==> config.mk <==
export PLATFORM = ihp-sg13g2
export DESIGN_NAME = memory_arbiter
export DESIGN_NICKNAME = d
export VERILOG_FILES = /design/src/rtl/memory_arbiter.sv
export SDC_FILE = /design/constraint.sdc
export NUM_CORES = 1
export LEC_CHECK = 0
export CORE_MARGIN = 20
export CORE_UTILIZATION = 53
export DETAILED_ROUTE_END_ITERATION = 6
export DONT_BUFFER_PORTS = 1
export GPL_TIMING_DRIVEN = 0
export PLACE_DENSITY = 0.84
export SLEW_MARGIN = 40
export SYNTH_ARGS = -nofsm -noshare
export SYNTH_HDL_FRONTEND = slang
export SYNTH_SLANG_ARGS = --single-unit
==> constraint.sdc <==
create_clock -name CLK -period 2 [get_ports CLK]
set_input_delay 0.1 -clock CLK [delete_from_list [all_inputs] [get_ports CLK]]
set_output_delay 0.1 -clock CLK [all_outputs]
set_load 0.03 [all_outputs]
==> src/rtl/memory_arbiter.sv <==
// Unified RAM port arbiter: shares one memory port between instruction fetch
// and data load/store, data first, with a streak limit so fetch cannot starve.
module memory_arbiter #(
  parameter int MAX_DSTREAK = 4,
  parameter int CNT_W       = 3
) (
  input  logic        CLK,
  input  logic        RST,
  input  logic        iREN,
  input  logic [31:0] iaddr,
  output logic        iwait,
  output logic [31:0] iload,
  input  logic        dREN,
  input  logic        dWEN,
  input  logic [31:0] daddr,
  input  logic [31:0] dstore,
  output logic        dwait,
  output logic [31:0] dload,
  output logic        ramREN,
  output logic        ramWEN,
  output logic [31:0] ramaddr,
  output logic [31:0] ramstore,
  input  logic [31:0] ramload,
  input  logic        ramready
);

  typedef enum logic [2:0] {
    IDLE, IACC, DACC, IDONE, DDONE
  } state_t;

  localparam logic [CNT_W-1:0] STREAK_MAX = CNT_W'(MAX_DSTREAK);

  state_t           state_q, state_d;
  logic [CNT_W-1:0] streak_q, streak_d;
  logic [31:0]      addr_q, addr_d;
  logic [31:0]      store_q, store_d;
  logic [31:0]      iload_q, iload_d;
  logic [31:0]      dload_q, dload_d;
  logic             ren_q, ren_d;
  logic             wen_q, wen_d;
  logic             dreq;
  logic             take_data;

  assign dreq      = dREN | dWEN;
  assign take_data = dreq & ~(iREN & (streak_q == STREAK_MAX));

  always_comb begin
    state_d  = state_q;
    streak_d = streak_q;
    addr_d   = addr_q;
    store_d  = store_q;
    iload_d  = iload_q;
    dload_d  = dload_q;
    ren_d    = ren_q;
    wen_d    = wen_q;
    unique case (state_q)
      IDLE: begin
        if (take_data) begin
          state_d = DACC;
          addr_d  = daddr;
          store_d = dstore;
          wen_d   = dWEN;
          ren_d   = ~dWEN;
          if (!iREN)
            streak_d = '0;
          else if (streak_q != STREAK_MAX)
            streak_d = streak_q + 1'b1;
        end else if (iREN) begin
          state_d  = IACC;
          addr_d   = iaddr;
          ren_d    = 1'b1;
          wen_d    = 1'b0;
          streak_d = '0;
        end
      end
      IACC: begin
        if (ramready) begin
          iload_d = ramload;
          ren_d   = 1'b0;
          state_d = IDONE;
        end
      end
      DACC: begin
        if (ramready) begin
          if (ren_q)
            dload_d = ramload;
          ren_d   = 1'b0;
          wen_d   = 1'b0;
          state_d = DDONE;
        end
      end
      IDONE, DDONE: state_d = IDLE;
      default: state_d = IDLE;
    endcase
  end

  always_ff @(posedge CLK) begin
    if (RST) begin
      state_q  <= IDLE;
      streak_q <= '0;
      addr_q   <= '0;
      store_q  <= '0;
      iload_q  <= '0;
      dload_q  <= '0;
      ren_q    <= 1'b0;
      wen_q    <= 1'b0;
    end else begin
      state_q  <= state_d;
      streak_q <= streak_d;
      addr_q   <= addr_d;
      store_q  <= store_d;
      iload_q  <= iload_d;
      dload_q  <= dload_d;
      ren_q    <= ren_d;
      wen_q    <= wen_d;
    end
  end

  assign iwait    = iREN & (state_q != IDONE);
  assign dwait    = dreq & (state_q != DDONE);
  assign iload    = iload_q;
  assign dload    = dload_q;
  assign ramREN   = ren_q;
  assign ramWEN   = wen_q;
  assign ramaddr  = addr_q;
  assign ramstore = store_q;

endmodule

==> results_dict.tcl, run 1 <==
set metrics [dict create \
    status "finished with violations" \
    violations "fanout limit" \
    max_freq_mhz 539.7 \
    diodes 0 \
    wl_per_cell_um 33.52 \
    place_inst 856 \
    synth_xor_area_share_pct 0.1272 \
    yosys_warnings 1 \
    htreeDepth 5 \
    wl_um 35060 \
    taps 0 \
    core_sq_um 21030 \
    arrival_ns 2.09 \
    final.period_utilization_pct 92.64 \
    rsz0062_at_grt "false" \
    final_cells 1046 \
    grt_max_degree 17 \
    place_congestion 0.6144 \
    critical_path.most_common_cell "buf_2" \
    die_area_sq_um 34870 \
    gr-total-overflow 0 \
    cp_slowest_cell "dlygate4sd3_1" \
    cp_cell_sequence "buf_2, buf_1, nor3_2, o21ai_1, buf_2, buf_2, buf_2, buf_1, a221oi_1, dlygate4sd3_1, nor3_1" \
    ff2ff_setup_slack_ns 0.15 \
    min_to "ramREN" \
    route.detailed.drc 0 \
    die_y_um 186.7 \
    worstPathMaxFanout 8 \
    synth-compound-area-share_pct 13.21 \
    area_growth_pct 44.39 \
    fin_tns_setup_ns 0 \
    ys_types 28 \
    portBuffers 0 \
    insertion_delay_ns 0.37 \
    metal3_length_um 14270 \
    grt_pass1_vias 6126 \
    dr_wl_metal4_um 2611 \
    holdWs_ns 0.03003 \
    dp_hpwl_um 22860 \
    top_layer "Metal5" \
    worst_slew_pin_slew_ns 0.3919 \
    start_util_pct 54.27 \
    cts_tree "done" \
    drt-vias-per-instance 6.142 \
    ant_nets 0 \
    max_stage_delay_ns 0.46 \
    vias 6425 \
    yosys.area_share.simple_pct 22.80 \
    drv_slew 0 \
    setup_viol 0 \
    hold_violations 0 \
    r2r_start "state_q[1]" \
    rr_worst_depth 11 \
    crit_path_end_kind "register" \
    timing.rr.end "ramaddr[9]" \
    layout_common_cells "163 x nand2_1, 136 x dfrbpq_1, 136 x tiehi" \
    synth_area_sq_um 11410 \
    worstHoldStart "ramready" \
    ys_ff_latch 136 \
    rows 38 \
    antenna_found_initial 0 \
    seq_area_frac_synth_pct 58.38 \
    final_common_cell "nand2_1" \
    power.density_nw_per_um2 503.6 \
    period_needed_ns 1.853 \
    clock-root-buffer "buf_8" \
    cp_top_family "buffers and inverters" \
    layout_setup_ws_ns 0.1472 \
    clockBufferDepth 3 \
    hold_class "input port to register" \
    io_pins 266 \
    drv_fanout 1 \
    max-slew-margin-rel_pct 84.37 \
    place_ws_ns 0.2346 \
    syn_inst 671 \
    nNetsFinal 1174 \
    crit_required_ns 2.24 \
    worstHoldPathCells 4 \
    startpoint_type "register" \
    cts-buffers-inserted 49 \
    cp.buffers_inverters 7 \
    synth_comb_area_leader "simple AND/OR/NAND/NOR gates" \
    die_x_um 186.7 \
    avgSynthCellArea_sq_um 17.01 \
    first_iter_violations 594 \
    crit_cells 11 \
    clk_pin_slew_ns 0.03 \
    synthMuxAreaShare_pct 0 \
    path_class "register to register" \
    clkSinkCount 136 \
    drtPass1Iterations 5 \
    grt_first_pass_wirelength_um 49510 \
    ir_drop_uv 17190 \
    drive_above_1_share_pct 8.317 \
    wl_metal2_um 18170 \
    cap_violations 0 \
    power_leakage_uw 0.4365 \
    finalClockSkew_ns 0.01373 \
    track_usage_pct 13.09 \
]
[metrics by stage]
| step | cell area, sq um | total power, uW | util [%] |
|---|---|---|---|
| 2_1_floorplan | 12390 | 4479 | - |
| 3_3_place_gp | 12390 | 4599 | 58.93 |
| 3_5_place_dp | 12760 | 4648 | 60.66 |
| 4_1_cts | 16460 | 8237 | 78.27 |
| 5_1_grt | 16480 | 8500 | 78.36 |
| 6_report | 16480 | 8299 | 78.36 |
[per-layer routing]
metal	vias to the layer above	global-route usage [%]
Metal1	2995	-
Metal2	3009	34.74
Metal3	415	18.48
Metal4	6	1.147
Metal5	-	0
[cell families after synthesis]
family	Yosys count
simple gates	322
compound gates	144
flops	136
buf+inv	67
xor+xnor	1
other cells	1
[Yosys cell counts]
cell type    n  area share (%)
nor2b_2      1            0.11
o21ai_1      3            0.24
a22oi_1      2            0.19
nor4_2       1            0.19
and2_1      34             2.7
or4_1        1            0.13
nor2b_1      2            0.16
xor2_1       1            0.13
or2_1        1           0.079
tiehi        1           0.064
nand2_1    163              10
inv_1        6            0.29
nor4_1       1           0.095
a221oi_1    34             4.3
nand3b_1     4            0.45
a21oi_1    102             8.1
a21oi_2      1            0.13
dfrbpq_1   136              58
nor3_1      33             2.6
nor2_1      40             2.5
nand3_1      5            0.40
buf_1       30             1.9
and3_1       1            0.11
a21o_1       2            0.22
nand2b_1    33             2.6
buf_8        6             1.2
buf_2       25             2.0
or3_1        2            0.22
[power breakdown]
part	internal [uW]	switching, uW	total (uW)
clock	2380	1030	3410
sequential	3900	240	4140
combinational	398	350	748
[worst min-delay path: stages]
cell      delay (ns)
nand2b_1        0.05
nand3_1         0.08
nand3_1         0.06
a21oi_1         0.06
[sequential cells by signal, indices dropped and copies added (netlist names)]
| register | flops |
|---|---|
| state_q | 3 |
| ramWEN | 1 |
| dload | 32 |
| iload | 32 |
| ramREN | 1 |
| ramstore | 32 |
| streak_q | 3 |
| ramaddr | 32 |
[timing repair]
item,in CTS,in global routing
hold buffers,132,0
resized for setup,0,4
hold endpoints to repair,135,0
setup buffers,0,0
setup endpoints to repair,0,14
[how the worst max path moves through the flow]
stage | start | endpoint
after CTS | state_q[1] | ramaddr[30]
after detailed placement | state_q[1] | ramstore[9]
after floorplan | state_q[2] | ramstore[6]
after global routing | state_q[1] | ramstore[10]
final | state_q[1] | ramaddr[9]
after global placement | state_q[2] | ramstore[23]
[cell type report]
| type | instances | area (sq um) |
|---|---|---|
| plain buffers | 61 | 586.1 |
| clock buffers | 49 | 1504 |
| clock inverters | 8 | 43.55 |
| fillers | 766 | 4551 |
| inverters | 6 | 32.66 |
| multi-input cells | 467 | 4131 |
| flip-flops and latches | 136 | 6662 |
| tie cells | 136 | 987.0 |
| repair buffers | 183 | 2531 |
Power figures use the tool's default switching activity.
==> run 2: changes to the inputs <==
--- a/config.mk
+++ b/config.mk
@@ -9,7 +9,7 @@
 export CORE_UTILIZATION = 53
 export DETAILED_ROUTE_END_ITERATION = 6
 export DONT_BUFFER_PORTS = 1
-export GPL_TIMING_DRIVEN = 0
+export GPL_TIMING_DRIVEN = 1
 export PLACE_DENSITY = 0.84
 export SLEW_MARGIN = 40
 export SYNTH_ARGS = -nofsm -noshare
==> results_dict.tcl, run 2 (synthesized netlist as in run 1, its figures left out) <==
set metrics [dict create \
    area_growth_pct 43.80 \
    wl_per_cell_um 36.44 \
    status "finished with violations" \
    startpoint_type "register" \
    finalClockSkew_ns 0.009287 \
    max-slew-margin-rel_pct 80.40 \
    cts_resized 0 \
    cp_cell_sequence "buf_1, nor4_2, buf_2, buf_1, nand2_1, a21oi_1, dlygate4sd3_1" \
    ant_nets 0 \
    cts_tree "done" \
    track_usage_pct 13.75 \
    io_pins 266 \
    hold_violations 0 \
    start_util_pct 54.27 \
    period_needed_ns 1.902 \
    htreeDepth 5 \
    violations "fanout limit" \
    cp_top_family "buffers and inverters" \
    wl_um 37500 \
    path_class "register to register" \
    hold_class "input port to register" \
    clkSinkCount 136 \
    insertion_delay_ns 0.36 \
    clockBufferDepth 3 \
    clk_pin_slew_ns 0.03 \
    crit_path_end_kind "register" \
    metal3_length_um 15310 \
    drtPass1Iterations 5 \
    layout_setup_ws_ns 0.09807 \
    first_iter_violations 704 \
    die_y_um 186.7 \
    fin_tns_setup_ns 0 \
    portBuffers 0 \
    diodes 0 \
    vias 6668 \
    cap_violations 0 \
    die_x_um 186.7 \
    clock-root-buffer "buf_8" \
    layout_common_cells "163 x nand2_1, 154 x dlygate4sd3_1, 136 x dfrbpq_1, 136 x tiehi, 102 x a21oi_1" \
    rsz0062_at_grt "false" \
    cp_slowest_cell "nor4_2" \
    core_sq_um 21030 \
    cp.buffers_inverters 4 \
    dr_wl_metal4_um 3613 \
    worstPathMaxFanout 8 \
    grt_first_pass_wirelength_um 52390 \
    cts-buffers-inserted 49 \
    route.detailed.drc 0 \
    drt-vias-per-instance 6.480 \
    final_common_cell "nand2_1" \
    final_cells 1029 \
    max_freq_mhz 525.8 \
    max_stage_delay_ns 0.44 \
    gr-total-overflow 0 \
    worst_slew_pin_slew_ns 0.4915 \
    die_area_sq_um 34870 \
    grt_pass1_vias 6507 \
    final.period_utilization_pct 95.10 \
    nNetsFinal 1157 \
    ir_drop_uv 16570 \
    antenna_found_initial 0 \
    grt_max_degree 107 \
    power_leakage_uw 0.4422 \
    critical_path.most_common_cell "buf_1" \
    drive_above_1_share_pct 5.442 \
    place_inst 800 \
    setup_viol 0 \
    wl_metal2_um 18480 \
    taps 0 \
    dp_hpwl_um 21040 \
    drv_fanout 1 \
    place_ws_ns 0.5850 \
    rows 38 \
    arrival_ns 2.15 \
    place_congestion 0.6173 \
    drv_slew 0 \
    crit_required_ns 2.24 \
    power.density_nw_per_um2 504.8 \
]
## run 2: cell type report
cell class,instances,area [sq um]
clock buffer,49,1504
fill,764,4618
sequential,136,6662
inverter,6,32.66
multi-input combinational,467,4124
timing repair buffer,227,3057
tie,136,987.0
clock inverter,8,43.55
## run 2: power by group
group	switching, uW	internal, uW	total, uW
clock	1060	2380	3440
sequential	249	3900	4150
combinational	340	359	700
total	1640	6640	8280
## run 2: timing repair
action                    in CTS  in global routing
setup buffers                  0                  0
hold endpoints to repair     136                  0
hold buffers                 154                  0
## run 2: path summary, 6_finish.rpt
kind	start	end	cells past startpoint	slack [ns]
min	daddr[2]	ramaddr[2]	3	0.02
max	state_q[1]	iload[27]	7	0.1
min reg2reg	streak_q[2]	streak_q[2]	2	0.34
max reg2reg	state_q[1]	iload[27]	7	0.1
## run 2: metrics by stage
stage | hold slack [ns] | util, % | area, sq um | total power, uW
CTS | 0.006202 | 77.42 | 16280 | 8189
floorplan | 0.2058 | - | 12390 | 4479
global placement | 0.2003 | 58.10 | 12220 | 4526
finish | 0.01646 | 78.04 | 16410 | 8284
global route | 0.01326 | 78.04 | 16410 | 8478
detailed placement | 0.1955 | 58.10 | 12220 | 4554
## run 2: per-layer routing
metal	share of wire, %	up-vias	track usage [%]
Metal5	0.25	-	0.04100
Metal4	9.6	20	2.230
Metal3	41	489	19.50
Metal2	49	3216	35.30
Metal1	-	2943	-
## run 2: worst register-to-register path, stage by stage (launching register included)
cell           delay, ns
dfrbpq_1            0.18
buf_1               0.14
nor4_2              0.44
buf_2               0.24
buf_1               0.21
nand2_1             0.09
a21oi_1             0.10
dlygate4sd3_1       0.39
==> run 3: changes to the inputs <==
--- a/config.mk
+++ b/config.mk
@@ -10,7 +10,7 @@
 export DETAILED_ROUTE_END_ITERATION = 6
 export DONT_BUFFER_PORTS = 1
 export GPL_TIMING_DRIVEN = 1
-export PLACE_DENSITY = 0.84
+export PLACE_DENSITY = 0.72
 export SLEW_MARGIN = 40
 export SYNTH_ARGS = -nofsm -noshare
 export SYNTH_HDL_FRONTEND = slang
==> results_dict.tcl, run 3 (synthesized netlist as in run 1, its figures left out) <==
set metrics [dict create \
    status "finished with violations" \
    violations "fanout limit" \
    setup_viol 0 \
    cp_cell_sequence "buf_1, and2_1, and3_1, buf_1, buf_1, nand2_1, a21oi_1, dlygate4sd3_1" \
    crit_path_end_kind "register" \
    vias 6270 \
    grt_first_pass_wirelength_um 48990 \
    die_y_um 186.7 \
    taps 0 \
    nNetsFinal 1169 \
    hold_violations 0 \
    wl_per_cell_um 32.87 \
    layout_setup_ws_ns 0.1195 \
    rr_worst_depth 8 \
    grt_max_degree 103 \
    ant_nets 0 \
    portBuffers 0 \
    drive_above_1_share_pct 5.476 \
    placed_cell_area_sq_um 12270 \
    clockBufferDepth 3 \
    area_growth_pct 45.42 \
    cts-buffers-inserted 49 \
    die_x_um 186.7 \
    diodes 0 \
    fin_tns_setup_ns 0 \
    drv_fanout 1 \
    cp_top_family "buffers and inverters" \
    period_needed_ns 1.881 \
    worst_slew_pin_slew_ns 0.6282 \
    fin_util_pct 78.92 \
    max_stage_delay_ns 0.39 \
    rsz0062_at_grt "false" \
    finalClockSkew_ns 0.01052 \
    wl_um 34210 \
    place_congestion 0.6015 \
    fin_area_sq_um 16600 \
    critical_path.most_common_cell "buf_1" \
    place_ws_ns 0.5567 \
    clkSinkCount 136 \
    power_leakage_uw 0.4306 \
    worstPathMaxFanout 8 \
    arrival_ns 2.13 \
    die_area_sq_um 34870 \
    power.density_nw_per_um2 494.8 \
    ff2ff_setup_slack_ns 0.12 \
    first_iter_violations 509 \
    rows 38 \
    cts_setup_buffers 0 \
    htreeDepth 5 \
    insertion_delay_ns 0.37 \
    path_class "register to register" \
    crit_required_ns 2.25 \
    layout_common_cells "163 x nand2_1, 162 x dlygate4sd3_1, 136 x dfrbpq_1, 136 x tiehi, 102 x a21oi_1" \
    r2r_start "state_q[1]" \
    fin_total_pwr_uw 8212 \
    hold_class "input port to register" \
    max_freq_mhz 531.8 \
    final.period_utilization_pct 94.03 \
    clk_pin_slew_ns 0.03 \
    core_sq_um 21030 \
    drt-vias-per-instance 6.023 \
    cap_violations 0 \
    startpoint_type "register" \
    cp_slowest_cell "dlygate4sd3_1" \
    start_util_pct 54.27 \
    io_pins 266 \
    max-slew-margin-rel_pct 74.95 \
    drtPass1Iterations 5 \
    dp_hpwl_um 21160 \
    worstHoldPathCells 3 \
    clock-root-buffer "buf_8" \
    drv_slew 0 \
    worstHoldStart "daddr[27]" \
    gr-total-overflow 0 \
    min_to "ramaddr[27]" \
    timing.rr.end "dload[0]" \
    antenna_found_initial 0 \
    route.detailed.drc 0 \
    track_usage_pct 12.65 \
    grt_pass1_vias 6252 \
    cts_tree "done" \
    final_common_cell "nand2_1" \
    cp.buffers_inverters 4 \
    ir_drop_uv 5368 \
]
run 3: cell types whose count changed in the layout (fill, tap and decap cells not counted):
cell | previous run | this run
buf_1 | 69 | 72
buf_4 | 1 | 0
buf_8 | 33 | 35
dlygate4sd3_1 | 154 | 162
run 3: cell type report:
cell class / instances / area (sq um)
clock inverter: 8 / 43.55
clock buffer: 49 / 1504
timing repair buffer: 239 / 3242
inverter: 6 / 32.66
sequential: 136 / 6662
tie: 136 / 987.0
fill: 767 / 4433
multi-input combinational: 467 / 4124
run 3: tightest hold or removal path, cell delays in order:
cell and delay [ns]:
and2_1 0.06, a221oi_1 0.11, nor3_1 0.06
run 3: metal layers:
layer / part of all wire (%) / routed length (um) / GRT usage (%)
Metal3: 40 / 13740 / 17.55
Metal4: 5.7 / 1938 / 0.5737
Metal5: 0 / 0 / 0
Metal2: 54 / 18530 / 34.49
run 3: how the worst max path moves through the flow:
stage	from	endpoint	cells past startpoint
2_1_floorplan	state_q[2]	ramstore[6]	7
3_3_place_gp	state_q[2]	ramstore[21]	6
3_5_place_dp	state_q[2]	ramstore[9]	6
4_1_cts	RST	streak_q[1]	3
5_1_grt	state_q[1]	ramaddr[11]	9
6_report	state_q[1]	dload[0]	8
run 3: what timing repair did:
item                                   in CTS  in global routing
hold buffers                              162                  0
endpoints found under the hold margin     136                  0
gates resized for setup                     0                  0
run 3: where the power goes:
group	switching, uW	internal (uW)
logic	318	366
clock network	1000	2380
registers	246	3900
run 3: per-stage QoR:
| step | std cells | hold slack [ns] |
|---|---|---|
| floorplan | 806 | 0.2058 |
| global placement | 803 | 0.2056 |
| detailed placement | 804 | 0.2086 |
| CTS | 1023 | 0.003600 |
| global route | 1041 | 0.01377 |
| finish | 1041 | 0.009704 |
